## config.mk

```make
export PLATFORM = ihp-sg13g2
export DESIGN_NAME = toysram_scan_ctrl_flat
export DESIGN_NICKNAME = d
export VERILOG_FILES = /design/src/rtl/toysram_scan_ctrl_if.sv /design/src/rtl/toysram_scan_ctrl.sv /design/src/flat_wrapper.sv
export SDC_FILE = /design/constraint.sdc
export NUM_CORES = 1
export LEC_CHECK = 0
export BUFFER_PORTS_ARGS = -buffer_cell sg13g2_buf_2
export CORE_AREA = 22 22 247 250
export DETAILED_ROUTE_END_ITERATION = 10
export DIE_AREA = 0 0 269 272
export PLACE_DENSITY = 0.79
export SYNTH_ARGS = -nofsm -noshare
export SYNTH_HDL_FRONTEND = slang
export SYNTH_SLANG_ARGS = --single-unit
```

## constraint.sdc

```tcl
create_clock -name clock -period 1.2 [get_ports clock]
set_clock_uncertainty 0.1 [all_clocks]
set_input_delay 0.12 -clock clock [delete_from_list [all_inputs] [get_ports clock]]
set_output_delay 0.12 -clock clock [all_outputs]
set_load 0.005 [all_outputs]
```

## src/rtl/toysram_scan_ctrl_if.sv

```systemverilog
// Scan sequencer bus: user-side control/data plus the macro-side scan pins.
// The slave modport is the sequencer; the master modport is whatever drives it.
interface toysram_scan_ctrl_if #(
    parameter int SCAN_LEN = 128,
    parameter int CHANNELS = 1
);
    logic                         start;
    logic                         abort;
    logic [CHANNELS*SCAN_LEN-1:0] load_data;
    logic [CHANNELS*SCAN_LEN-1:0] exp_data;
    logic [CHANNELS*SCAN_LEN-1:0] exp_mask;
    logic [CHANNELS*SCAN_LEN-1:0] cap_data;
    logic                         busy;
    logic                         done;
    logic                         error;
    logic                         te;
    logic                         scan_clk;
    logic [CHANNELS-1:0]          scan_in;
    logic [CHANNELS-1:0]          scan_out;

    modport master (
        output start, abort, load_data, exp_data, exp_mask, scan_out,
        input  cap_data, busy, done, error, te, scan_clk, scan_in
    );

    modport slave (
        input  start, abort, load_data, exp_data, exp_mask, scan_out,
        output cap_data, busy, done, error, te, scan_clk, scan_in
    );
endinterface

```

## src/rtl/toysram_scan_ctrl.sv

```systemverilog
// Hardware scan sequencer for the toy SRAM macros: shift a load vector through
// CHANNELS chains and capture the return. Compare logic exists only with TOYSRAM_SCAN_CMP_EN.
module toysram_scan_ctrl #(
    parameter int SCAN_LEN = 128,
    parameter int CHANNELS = 1,
    parameter int DIV      = 4
) (
    input  logic               clock,
    input  logic               resetb,
    toysram_scan_ctrl_if.slave bus
);
    localparam int W    = CHANNELS * SCAN_LEN;
    localparam int PH_W = (DIV > 1) ? $clog2(DIV) : 1;
    localparam int BC_W = $clog2(SCAN_LEN);
    localparam logic [PH_W-1:0] PH_LAST  = PH_W'(DIV - 1);
    localparam logic [BC_W-1:0] BIT_LAST = BC_W'(SCAN_LEN - 1);

    typedef enum logic [2:0] {IDLE, SETUP, SHIFT_LO, SHIFT_HI, HOLD, FIN} state_t;

    state_t          state, state_nxt;
    logic [PH_W-1:0] phase;
    logic [BC_W-1:0] bit_cnt;
    logic [W-1:0]    load_sr;
    logic [W-1:0]    cap_sr;
    logic            busy_q, done_q, error_q, te_q, sclk_q;
    logic            accept, halt, phase_end, shift_sample, shift_adv;

    // Shift every channel left by one, filling each channel's LSB from lsb[c].
    function automatic logic [W-1:0] chain_shift(input logic [W-1:0] v,
                                                 input logic [CHANNELS-1:0] lsb);
        logic [W-1:0] r;
        r = '0;
        for (int c = 0; c < CHANNELS; c++) begin
            r[c*SCAN_LEN +: SCAN_LEN] = {v[c*SCAN_LEN +: SCAN_LEN-1], lsb[c]};
        end
        return r;
    endfunction

    assign accept       = (state == IDLE) && bus.start && !bus.abort;
    assign halt         = (state != IDLE) && bus.abort;
    assign phase_end    = (phase == PH_LAST);
    assign shift_sample = (state == SHIFT_LO) && phase_end && !halt;
    assign shift_adv    = (state == SHIFT_HI) && phase_end && !halt;

    always_comb begin
        state_nxt = state;
        case (state)
            IDLE:     if (accept) state_nxt = SETUP;
            SETUP:    if (phase_end) state_nxt = SHIFT_LO;
            SHIFT_LO: if (phase_end) state_nxt = SHIFT_HI;
            SHIFT_HI: if (phase_end) state_nxt = (bit_cnt == BIT_LAST) ? HOLD : SHIFT_LO;
            HOLD:     if (phase_end) state_nxt = FIN;
            FIN:      state_nxt = IDLE;
            default:  state_nxt = IDLE;
        endcase
        if (halt) state_nxt = IDLE;
    end

    // Pin-facing controls are registered from the next state so they never glitch.
    always_ff @(posedge clock or negedge resetb) begin
        if (!resetb) begin
            state   <= IDLE;
            phase   <= '0;
            bit_cnt <= '0;
            busy_q  <= 1'b0;
            done_q  <= 1'b0;
            te_q    <= 1'b0;
            sclk_q  <= 1'b0;
        end else begin
            state  <= state_nxt;
            phase  <= (state == IDLE || state_nxt != state) ? '0 : phase + PH_W'(1);
            busy_q <= (state_nxt != IDLE);
            te_q   <= (state_nxt != IDLE);
            sclk_q <= (state_nxt == SHIFT_HI);
            done_q <= (state == FIN) && !halt;
            if (accept) begin
                bit_cnt <= '0;
            end else if (shift_adv && bit_cnt != BIT_LAST) begin
                bit_cnt <= bit_cnt + BC_W'(1);
            end
        end
    end

    // The load register is cleared on abort so scan_in rests low in IDLE.
    always_ff @(posedge clock or negedge resetb) begin
        if (!resetb) begin
            load_sr <= '0;
            cap_sr  <= '0;
        end else begin
            if (accept) begin
                load_sr <= bus.load_data;
            end else if (halt) begin
                load_sr <= '0;
            end else if (shift_adv) begin
                load_sr <= chain_shift(load_sr, '0);
            end
            if (shift_sample) begin
                cap_sr <= chain_shift(cap_sr, bus.scan_out);
            end
        end
    end

`ifdef TOYSRAM_SCAN_CMP_EN
    always_ff @(posedge clock or negedge resetb) begin
        if (!resetb) begin
            error_q <= 1'b0;
        end else if (accept) begin
            error_q <= 1'b0;
        end else if (state == FIN && !halt) begin
            error_q <= |((cap_sr ^ bus.exp_data) & bus.exp_mask);
        end
    end
`else
    assign error_q = 1'b0;
`endif

    always_comb begin
        bus.scan_in = '0;
        for (int c = 0; c < CHANNELS; c++) begin
            bus.scan_in[c] = load_sr[c*SCAN_LEN + SCAN_LEN - 1];
        end
    end

    assign bus.cap_data = cap_sr;
    assign bus.busy     = busy_q;
    assign bus.done     = done_q;
    assign bus.error    = error_q;
    assign bus.te       = te_q;
    assign bus.scan_clk = sclk_q;
endmodule

```

## src/flat_wrapper.sv

```systemverilog
// flat-port wrapper written by rule: the top's interface ports become plain ports
module toysram_scan_ctrl_flat 
#(
    parameter int SCAN_LEN = 128,
    parameter int CHANNELS = 1,
    parameter int DIV      = 4
)
  (clock, resetb, bus_start, bus_abort, bus_load_data, bus_exp_data, bus_exp_mask, bus_scan_out, bus_cap_data, bus_busy, bus_done, bus_error, bus_te, bus_scan_clk, bus_scan_in);
  toysram_scan_ctrl_if #(.SCAN_LEN(SCAN_LEN), .CHANNELS(CHANNELS)) bus_i ();
  input  logic clock;
  input  logic resetb;
  input wire logic [$bits(bus_i.start)-1:0] bus_start;
  input wire logic [$bits(bus_i.abort)-1:0] bus_abort;
  input wire logic [$bits(bus_i.load_data)-1:0] bus_load_data;
  input wire logic [$bits(bus_i.exp_data)-1:0] bus_exp_data;
  input wire logic [$bits(bus_i.exp_mask)-1:0] bus_exp_mask;
  input wire logic [$bits(bus_i.scan_out)-1:0] bus_scan_out;
  output wire logic [$bits(bus_i.cap_data)-1:0] bus_cap_data;
  output wire logic [$bits(bus_i.busy)-1:0] bus_busy;
  output wire logic [$bits(bus_i.done)-1:0] bus_done;
  output wire logic [$bits(bus_i.error)-1:0] bus_error;
  output wire logic [$bits(bus_i.te)-1:0] bus_te;
  output wire logic [$bits(bus_i.scan_clk)-1:0] bus_scan_clk;
  output wire logic [$bits(bus_i.scan_in)-1:0] bus_scan_in;
  assign bus_i.start = bus_start;
  assign bus_i.abort = bus_abort;
  assign bus_i.load_data = bus_load_data;
  assign bus_i.exp_data = bus_exp_data;
  assign bus_i.exp_mask = bus_exp_mask;
  assign bus_i.scan_out = bus_scan_out;
  assign bus_cap_data = bus_i.cap_data;
  assign bus_busy = bus_i.busy;
  assign bus_done = bus_i.done;
  assign bus_error = bus_i.error;
  assign bus_te = bus_i.te;
  assign bus_scan_clk = bus_i.scan_clk;
  assign bus_scan_in = bus_i.scan_in;
  toysram_scan_ctrl #(.SCAN_LEN(SCAN_LEN), .CHANNELS(CHANNELS), .DIV(DIV)) u_core (.clock(clock), .resetb(resetb), .bus(bus_i));
endmodule
```

==> results.py, run 1 <==
metrics = {
    "floorplanning": {
        "core_area_um2": 50950,
        "ios": 523,
        "rows": 60,
        "fp.dieW_um": 269,
        "die-area_um2": 73170,
        "die_h_um": 272,
        "start_util_pct": 44.07,
        "taps": 0,
    },
    "timing": {
        "worstMarginPinSlew_ns": 0.2271,
        "rsz0062_at_grt": "true",
        "drv_fanout": 0,
        "hold_viol_final": 0,
        "worst_slack_ns": -0.08201,
        "period_needed_ns": 1.282,
        "relSlewSlack_pct": 90.94,
        "hold_ws_ns": 0.03463,
        "fmax_mhz": 780.0,
        "fin_crit_sh_pct": 106.8,
        "slew_viol_final": 0,
        "finalSetupViolCount": 248,
    },
    "power": {
        "powerDensity_nw_per_um2": 695.0,
        "netSwitchingPower_w": 0.003650,
        "p_clk_share_pct": 35.2,
        "switching_share_pct": 15.78,
        "vdd_ir_drop_max_v": 0.01244,
        "pwr-share-seq_pct": 56.5,
        "cellLeakagePower_nw": 1532,
        "intPower_w": 0.01949,
        "power_frac_comb_pct": 8.3,
    },
    "cells_and_area": {
        "regArea_um2": 13290,
        "synthToLayoutAreaGrowth_pct": 48.28,
        "finalNonFillerCells": 1536,
        "diodes": 0,
        "finalNetCount": 1920,
        "drive_above_1_share_pct": 32.75,
        "multi_input_area_um2": 8201,
        "fillers": 2010,
        "final_area_um2": 33290,
    },
    "place": {
        "dp_cells": 1325,
        "dpl_cell_area_um2": 26610,
        "place.gp.congestion": 0.5895,
        "dp_slack_ns": -0.1135,
        "port_buffers": 265,
        "post-dp-hpwl_mm": 34.04,
    },
    "setup_path": {
        "cp-start-kind": "flip-flop",
        "worst-setup-path-type": "flip-flop to flip-flop",
        "path_max_fanout": 8,
        "r2r-start": "u_core.state[2]$_DFF_PN0_",
        "reg2reg_slack_ns": -0.08,
        "slowest_delay_ns": 0.25,
        "crit_chain": "buf_2 > nor3_2 > mux2_2 > buf_16 > buf_16 > buf_16 > a21o_1",
        "critPathRequiredTime_ns": 1.28,
        "end_kind": "flip-flop",
        "crit_slowest_cell": "mux2_2",
        "worstRegToRegCells": 7,
        "worst_r2r_endpoint": "u_core.load_sr[61]$_DFFE_PN0P_",
        "worstSetupStartpoint": "u_core.state[2]$_DFF_PN0_",
        "cpMostUsedCell": "buf_16",
        "arrival_ns": 1.36,
    },
    "synthesis": {
        "syn_avg_cell_area_um2": 24.19,
        "yosys.cell_types.count": 30,
        "synthFlopType": "dfrbpq_1",
        "ys_top_cells_by_area": "dfrbpq_1 (59%), mux2_1 (21%), a21o_1 (7.2%), and2_1 (5.1%), buf_8 (2.3%)",
        "yosysWarningCount": 1,
        "ys_seq_area_share_pct": 59.13,
        "yosys-top-cells-count": "dfrbpq_1 (271), mux2_1 (259), a21o_1 (127), and2_1 (127), buf_1 (23)",
        "ys_ff_latch": 271,
        "synth_most_common_cell": "dfrbpq_1",
        "syn_nets": 1317,
        "yosysTopAreaCell": "dfrbpq_1",
        "syn-instance-count": 928,
        "synth_area_um2": 22450,
        "synth.top_cell.area_share_pct": 59.13,
    },
    "route": {
        "avgViaCountPerCell": 6.347,
        "antenna_left": 0,
        "drt-initial-drc-count": 611,
        "dr_total_vias": 9749,
        "drc_errors": 0,
        "drt_wl_total_mm": 58.13,
        "metal3_length_mm": 24.08,
        "firstDrtPassIters": 5,
        "metal2Wirelength_mm": 32.01,
        "wl_per_cell_um": 37.84,
        "dr_wl_metal4_mm": 2.041,
    },
    "clock_tree": {
        "htreeDepth": 3,
        "cts-root-buf": "buf_8",
        "clockBufferDepth": 3,
        "clock_latency_ns": 0.31,
        "numCtsBuffers": 43,
        "clk_pin_slew_ns": 0.03,
        "tritoncts": "built",
        "clock_sinks": 271,
    },
    "hold_path": {
        "hp-class": "input pin to asynchronous set/reset pin",
    },
    "global_routing": {
        "grt_usage_pct": 9.553,
        "antenna_found_initial": 0,
        "grt_pass1_wl_mm": 80.08,
        "gr-total-overflow": 0,
        "grt_max_degree": 9,
        "grt_pass1_vias": 10180,
    },
    "outcome": {
        "violations": "negative setup slack",
        "status": "complete, but fails checks",
    },
    "flow_run": {
        "maxCapViolCount": 0,
    },
}
[power by group through the flow]
stage          Sequential [W]  Clock [W]  Combinational [W]
3_5_place_dp           0.0131          0            0.00124
5_1_grt                0.0131    0.00851            0.00202
6_report               0.0131    0.00814            0.00192
4_1_cts                0.0130    0.00813            0.00157
3_3_place_gp           0.0131          0            0.00121
2_1_floorplan          0.0131          0           0.000660
[state kept, by name (all words and copies together), names as in the netlist]
| signal | cells |
|---|---|
| u_core.bus.cap_data | 128 |
| u_core.load_sr | 128 |
| u_core.bit_cnt | 7 |
| u_core.state | 3 |
| u_core.phase | 2 |
| u_core.bus.busy | 1 |
| u_core.bus.done | 1 |
| u_core.bus.scan_clk | 1 |
[worst max path at each step]
stage / endpoint / slack (ns) / depth (start not counted)
final: u_core.load_sr[61]$_DFFE_PN0P_ / -0.08 / 7
after global routing: u_core.load_sr[6]$_DFFE_PN0P_ / -0.13 / 7
after CTS: u_core.load_sr[108]$_DFFE_PN0P_ / -0.07 / 7
after detailed placement: u_core.load_sr[93]$_DFFE_PN0P_ / -0.11 / 7
after global placement: u_core.load_sr[94]$_DFFE_PN0P_ / -0.1 / 7
after floorplan: u_core.load_sr[100]$_DFFE_PN0P_ / -0.05 / 9
[layer usage]
layer	GRT usage (%)	part of all wire, %
Metal5	0	0
Metal4	0.2817	3.5
Metal3	14.37	41
Metal2	24.78	55
[cell families after synthesis]
group | synth area share [%]
AOI/OAI and AO/OA | 7.815
muxes | 20.93
other | 0.03233
and+or+nand+nor | 7.403
DFF | 59.13
buffers and inverters | 4.623
xor gates and xnor gates | 0.06465
[area by class of cell]
class / count / share of cell area, %
Inverter: 6 / 0.09810
Sequential cell: 271 / 39.91
Clock inverter: 1 / 0.01635
Multi-Input combinational cell: 582 / 24.63
Timing Repair Buffer: 626 / 29.23
Tie cell: 1 / 0.02180
Clock buffer: 49 / 6.088
[critical path, delay by kind of cell, from the launching register on]
kind	cells	cell delay, ns
AOI/OAI and AO/OA	1	0.13
muxes	1	0.25
and+or+nand+nor	1	0.11
DFF	1	0.19
buffers and inverters	4	0.38
[cell usage in the layout (no fill, tap or decap), types with 3 or more instances in the layout]
master / Yosys / final
nand2b_2: 2 / 3
buf_16: 2 / 107
nor4_2: 1 / 3
dfrbpq_1: 271 / 266
a21o_1: 127 / 127
buf_1: 23 / 74
buf_4: 7 / 8
and2_2: 0 / 16
nand2_1: 7 / 6
nand3_1: 9 / 9
dfrbpq_2: 0 / 5
nand2b_1: 7 / 6
o21ai_1: 5 / 5
nor2_1: 9 / 9
and2_1: 127 / 111
buf_8: 22 / 62
nor2b_1: 4 / 4
buf_2: 14 / 294
dlygate4sd3_1: 0 / 130
inv_1: 6 / 7
a21oi_1: 9 / 9
mux2_1: 259 / 258
[metrics by stage]
| step | power [W] | util (%) | setup TNS [ns] |
|---|---|---|---|
| 3_3_place_gp | 0.01433 | 52.23 | -12.62 |
| 2_1_floorplan | 0.01374 | - | -8.490 |
| 4_1_cts | 0.02275 | 63.13 | -7.066 |
| 3_5_place_dp | 0.01439 | 52.23 | -15.71 |
| 6_report | 0.02314 | 65.34 | -8.472 |
| 5_1_grt | 0.02363 | 65.34 | -20.87 |
[repair_timing]
| action | CTS | global route |
|---|---|---|
| resized for setup | 91 | 103 |
| cloned | 0 | 0 |
| pin swaps | 95 | 64 |
| setup endpoints to repair | 240 | 258 |
| hold endpoints to repair | 130 | 0 |
| setup buffers | 24 | 13 |
| hold buffers | 130 | 0 |
No activity file was read; power rests on OpenSTA's default activity.
==> inputs of run 2 (changes only) <==
--- a/config.mk
+++ b/config.mk
@@ -9,6 +9,7 @@
 export CORE_AREA = 22 22 247 250
 export DETAILED_ROUTE_END_ITERATION = 10
 export DIE_AREA = 0 0 269 272
+export HOLD_SLACK_MARGIN = 0.12
 export PLACE_DENSITY = 0.79
 export SYNTH_ARGS = -nofsm -noshare
 export SYNTH_HDL_FRONTEND = slang
==> run 2 against run 1 <==
  * The flow still finishes with violations (negative setup slack)
  * Count of clock-buffer cells in the layout is the same
  * Sequential share of layout area decreased by 0.13 points
  * Combinational power up 2%
  * Critical path type unchanged
  * Die area unchanged
  * Flip-flop and latch count unchanged
  * Cell count is 0.33% higher
  * Setup slack improved by 0.0028 ns
  * Maximum frequency increased by 0.22%
  * Core utilization rose by 0.22 points
  * Cell area is 0.34% higher
==> results.py, run 2 (synthesized netlist as in run 1, its figures left out) <==
metrics = {
    "setup_path": {
        "cp-start-kind": "flip-flop",
        "r2r-start": "u_core.state[1]$_DFF_PN0_",
        "worstSetupStartpoint": "u_core.state[1]$_DFF_PN0_",
        "end_kind": "flip-flop",
        "critPathRequiredTime_ns": 1.28,
        "arrival_ns": 1.36,
        "path_max_fanout": 5,
        "worst-setup-path-type": "flip-flop to flip-flop",
    },
    "floorplanning": {
        "start_util_pct": 44.07,
        "ios": 523,
        "rows": 60,
        "taps": 0,
        "fp.dieW_um": 269,
        "core_area_um2": 50950,
        "die_h_um": 272,
        "die-area_um2": 73170,
    },
    "route": {
        "routed.top_layer": "Metal4",
        "dr_wl_metal4_mm": 2.160,
        "antenna_left": 0,
        "avgViaCountPerCell": 6.356,
        "metal2Wirelength_mm": 32.95,
        "metal3_length_mm": 24.34,
        "drc_errors": 0,
        "wl_per_cell_um": 38.58,
        "drt-initial-drc-count": 586,
        "dr_total_vias": 9794,
        "drt_wl_total_mm": 59.45,
        "firstDrtPassIters": 4,
    },
    "timing": {
        "hold_viol_final": 0,
        "finalSetupViolCount": 229,
        "worst_slack_ns": -0.07925,
        "slew_viol_final": 0,
        "fmax_mhz": 781.7,
        "worstMarginPinSlew_ns": 0.2409,
        "relSlewSlack_pct": 90.39,
        "rsz0062_at_grt": "true",
        "tns_ns": -6.699,
        "fin_crit_sh_pct": 106.6,
        "period_needed_ns": 1.279,
        "drv_fanout": 0,
    },
    "clock_tree": {
        "cts-root-buf": "buf_8",
        "clock_latency_ns": 0.31,
        "clockBufferDepth": 3,
        "htreeDepth": 3,
        "tritoncts": "built",
        "numCtsBuffers": 43,
        "clock_sinks": 271,
        "clk_pin_slew_ns": 0.03,
    },
    "cells_and_area": {
        "drive_above_1_share_pct": 32.58,
        "utilization_pct": 65.56,
        "finalNetCount": 1925,
        "final_common_cell": "buf_2",
        "diodes": 0,
        "mostFrequentLayoutCells": "buf_2 (293), dfrbpq_1 (266), mux2_1 (258)",
        "synthToLayoutAreaGrowth_pct": 48.78,
        "final_area_um2": 33400,
    },
    "power": {
        "cellLeakagePower_nw": 1532,
        "netSwitchingPower_w": 0.003660,
        "vdd_ir_drop_max_v": 0.01241,
        "p_clk_share_pct": 35.1,
        "power_frac_comb_pct": 8.4,
        "intPower_w": 0.01951,
        "pwr-share-seq_pct": 56.4,
        "switching_share_pct": 15.80,
        "powerDensity_nw_per_um2": 693.6,
    },
    "place": {
        "port_buffers": 265,
        "post-dp-hpwl_mm": 34.04,
        "dp_slack_ns": -0.1135,
        "dpl_cell_area_um2": 26610,
        "place.gp.congestion": 0.5895,
    },
    "outcome": {
        "status": "complete, but fails checks",
        "violations": "negative setup slack",
    },
    "global_routing": {
        "antenna_found_initial": 0,
        "gr-total-overflow": 0,
        "grt_usage_pct": 9.557,
        "grt_pass1_vias": 10190,
        "grt_max_degree": 9,
        "grt_pass1_wl_mm": 80.12,
    },
    "flow_run": {
        "maxCapViolCount": 0,
    },
    "hold_path": {
        "hp-class": "flip-flop to flip-flop",
        "min-delay-start": "u_core.load_sr[0]$_DFFE_PN0P_",
    },
}
run 2: cell type report:
cell class | count | area [um2]
repair buffers | 631 | 9850
inverters | 6 | 32.66
clock buffers | 49 | 2027
multi-input cells | 582 | 8196
clock inverters | 1 | 5.443
tie cells | 1 | 7.258
fillers | 1997 | 17550
flip-flops and latches | 271 | 13290
run 2: what timing repair did:
item | in CTS | in global routing
setup buffers | 24 | 15
hold buffers | 134 | 0
gates resized for setup | 91 | 105
setup endpoints to repair | 240 | 256
pin swaps | 95 | 62
hold endpoints to repair | 137 | 0
run 2: metal layers:
metal	vias up	GRT usage, %
Metal4	0	0.2817
Metal3	294	14.39
Metal5	-	0
Metal2	4804	24.78
Metal1	4696	-
run 2: power by group through the flow:
stage | sequential (W) | clock (W) | combinational [W]
6_report | 0.0131 | 0.00814 | 0.00196
5_1_grt | 0.0131 | 0.00851 | 0.00206
4_1_cts | 0.0130 | 0.00813 | 0.00158
3_5_place_dp | 0.0131 | 0 | 0.00124
3_3_place_gp | 0.0131 | 0 | 0.00121
2_1_floorplan | 0.0131 | 0 | 0.000660
run 2: stage by stage:
| step | power [W] | instances | hold slack (ns) |
|---|---|---|---|
| final | 0.02317 | 1541 | 0.1921 |
| after floorplan | 0.01374 | 928 | 0.1135 |
| after global placement | 0.01433 | 1325 | 0.1882 |
| after CTS | 0.02276 | 1533 | 0.1516 |
| after detailed placement | 0.01439 | 1325 | 0.1911 |
| after global routing | 0.02367 | 1541 | 0.2046 |
run 2: final timing paths:
path                                                        endpoint  slack [ns]  cells past startpoint
max in group asynchronous       u_core.bus.cap_data[105]$_DFFE_PN0P_        0.17                      4
min in group asynchronous        u_core.bus.cap_data[52]$_DFFE_PN0P_        0.39                      2
worst max-delay path                  u_core.load_sr[74]$_DFFE_PN0P_       -0.08                      7
worst min register to register         u_core.load_sr[0]$_DFFE_PN0P_        0.19                      2
worst min-delay path                   u_core.load_sr[0]$_DFFE_PN0P_        0.19                      2
worst max register to register        u_core.load_sr[74]$_DFFE_PN0P_       -0.08                      7
run 2: critical path, stage by stage (launching register included):
cell and delay, ns:
dfrbpq_2 0.21, buf_1 0.09, nor3_2 0.11, mux2_2 0.24, buf_16 0.11, buf_16 0.08, buf_8 0.08, a21o_1 0.14
==> inputs of run 3 (changes only) <==
--- a/config.mk
+++ b/config.mk
@@ -6,9 +6,9 @@
 export NUM_CORES = 1
 export LEC_CHECK = 0
 export BUFFER_PORTS_ARGS = -buffer_cell sg13g2_buf_2
-export CORE_AREA = 22 22 247 250
+export CORE_AREA = 22 22 273 226
 export DETAILED_ROUTE_END_ITERATION = 10
-export DIE_AREA = 0 0 269 272
+export DIE_AREA = 0 0 295 248
 export HOLD_SLACK_MARGIN = 0.12
 export PLACE_DENSITY = 0.79
 export SYNTH_ARGS = -nofsm -noshare
==> run 3 against run 2 <==
  * Global-route usage down 0.32 points
  * Sequential power about the same
  * Register-to-register slack about the same
  * Setup slack worse by 0.0080 ns
  * Sequential share of layout area up 0.65 points
  * Flip-flop and latch count unchanged
  * The run still ends with negative setup slack unresolved
==> results.py, run 3 (synthesized netlist as in run 1, its figures left out) <==
metrics = {
    "setup_path": {
        "crit_chain": "nand2b_2 > nor3_2 > buf_2 > buf_8 > buf_16 > buf_16 > mux2_1 > a21o_1",
        "end_kind": "flip-flop",
        "worst_r2r_endpoint": "u_core.load_sr[102]$_DFFE_PN0P_",
        "reg2reg_slack_ns": -0.09,
        "crit_slowest_cell": "dfrbpq_2",
        "critPathCapture": "u_core.load_sr[102]$_DFFE_PN0P_",
        "critPathRequiredTime_ns": 1.28,
        "path_max_fanout": 8,
        "cpMostUsedCell": "buf_16",
        "path_depth": 8,
        "slowest_delay_ns": 0.18,
        "worstSetupStartpoint": "u_core.state[2]$_DFF_PN0_",
        "cp-start-kind": "flip-flop",
        "arrival_ns": 1.37,
        "critPathTopFamily": "buffers and inverters",
        "worst-setup-path-type": "flip-flop to flip-flop",
        "r2r-start": "u_core.state[2]$_DFF_PN0_",
        "worstRegToRegCells": 8,
        "cp_num_buf_inv": 4,
    },
    "clock_tree": {
        "tritoncts": "built",
        "clockBufferDepth": 3,
        "cts_hold_buf": 133,
        "htreeDepth": 3,
        "clock_sinks": 271,
        "numCtsBuffers": 43,
        "cts-root-buf": "buf_8",
        "clk_pin_slew_ns": 0.03,
        "clock_latency_ns": 0.30,
    },
    "route": {
        "antenna_left": 0,
        "drt_wl_total_mm": 55.09,
        "wl_per_cell_um": 35.84,
        "drc_errors": 0,
        "firstDrtPassIters": 5,
        "avgViaCountPerCell": 6.126,
        "drt-initial-drc-count": 580,
        "dr_total_vias": 9416,
    },
    "flow_run": {
        "maxCapViolCount": 0,
    },
    "timing": {
        "fin_crit_sh_pct": 107.3,
        "slew_viol_final": 0,
        "fmax_mhz": 776.9,
        "worstMarginPinSlew_ns": 0.2649,
        "hold_viol_final": 0,
        "relSlewSlack_pct": 89.43,
        "drv_fanout": 0,
        "period_needed_ns": 1.287,
        "tns_ns": -8.598,
        "rsz0062_at_grt": "true",
        "worst_slack_ns": -0.08725,
        "finalSetupViolCount": 234,
    },
    "cells_and_area": {
        "diodes": 0,
        "fillers": 2023,
        "mostFrequentLayoutCells": "buf_2 (307), dfrbpq_1 (268), mux2_1 (258)",
        "drive_above_1_share_pct": 32.21,
        "finalNetCount": 1921,
        "synthToLayoutAreaGrowth_pct": 46.36,
        "final_common_cell": "buf_2",
    },
    "global_routing": {
        "gr-total-overflow": 0,
        "grt_usage_pct": 9.232,
        "grt_pass1_vias": 9995,
        "grt_max_degree": 9,
        "antenna_found_initial": 0,
        "grt_pass1_wl_mm": 77.85,
    },
    "place": {
        "dp_slack_ns": -0.2599,
        "place.gp.congestion": 0.5802,
        "port_buffers": 265,
        "post-dp-hpwl_mm": 35.43,
    },
    "floorplanning": {
        "die_h_um": 248,
        "die-area_um2": 73160,
        "fp.dieW_um": 295,
        "core_area_um2": 50200,
        "start_util_pct": 44.73,
        "taps": 0,
        "ios": 523,
        "rows": 53,
    },
    "power": {
        "powerDensity_nw_per_um2": 699.5,
        "vdd_ir_drop_max_v": 0.01695,
        "cellLeakagePower_nw": 1490,
    },
    "hold_path": {
        "min-delay-start": "bus_start",
        "hp-class": "input pin to flip-flop",
    },
    "outcome": {
        "status": "complete, but fails checks",
        "violations": "negative setup slack",
    },
}
-- run 3: cell type report --
cell class | instances | area (um2) | share of cell area [%]
clock inverter | 1 | 5.443 | 0.01657
inverter | 6 | 32.66 | 0.09939
clock buffer | 49 | 2027 | 6.168
timing repair buffer | 627 | 9315 | 28.35
sequential | 271 | 13280 | 40.42
tie | 1 | 7.258 | 0.02209
multi-input combinational | 582 | 8190 | 24.93
-- run 3: per-layer routing --
metal	up-vias	track usage, %	wire (um)	share of wire, %
Metal1	4672	-	-	-
Metal2	4471	22.83	29400	53
Metal5	-	0	15	0.027
Metal3	267	14.34	23330	42
Metal4	6	0.6640	2352	4.3
-- run 3: timing repair --
action                                 4_1_cts  5_1_grt
setup buffers                               14       17
cloned                                       0        0
endpoints found under the hold margin      142        2
setup endpoints to repair                  251      261
resized for setup                           97       70
pin swaps                                   82       66
-- run 3: worst register-to-register path, stage by stage, from the launching register on --
cell	delay, ns
dfrbpq_2	0.18
nand2b_2	0.12
nor3_2	0.09
buf_2	0.10
buf_8	0.09
buf_16	0.09
buf_16	0.08
mux2_1	0.18
a21o_1	0.13
-- run 3: power by group --
group	switching, W	internal (W)	total, W
Sequential	0.000187	0.0129	0.0131
Combinational	0.000641	0.00117	0.00181
Clock	0.00274	0.00538	0.00811
Total	0.00357	0.0194	0.0230
-- run 3: worst min-delay path by stage --
| stage | end | slack [ns] | cells after the start |
|---|---|---|---|
| after CTS | u_core.state[0]$_DFF_PN0_ | 0.12 | 6 |
| after floorplan | u_core.load_sr[0]$_DFFE_PN0P_ | 0.11 | 2 |
| after detailed placement | u_core.load_sr[0]$_DFFE_PN0P_ | 0.20 | 3 |
| after global routing | u_core.state[0]$_DFF_PN0_ | 0.12 | 6 |
| final | u_core.bus.scan_clk$_DFF_PN0_ | 0.12 | 6 |
| after global placement | u_core.load_sr[0]$_DFFE_PN0P_ | 0.19 | 2 |
-- run 3: per-stage QoR --
step	total power (W)	util [%]	std cells	instance area (um2)	hold WS [ns]
after floorplan	0.01374	-	928	22640	0.1135
after global placement	0.01434	52.86	1324	26530	0.1866
after global routing	0.02353	65.46	1537	32860	0.1163
after CTS	0.02279	63.87	1523	32060	0.1179
final	0.02298	65.46	1537	32860	0.1150
after detailed placement	0.01440	52.89	1326	26550	0.1983
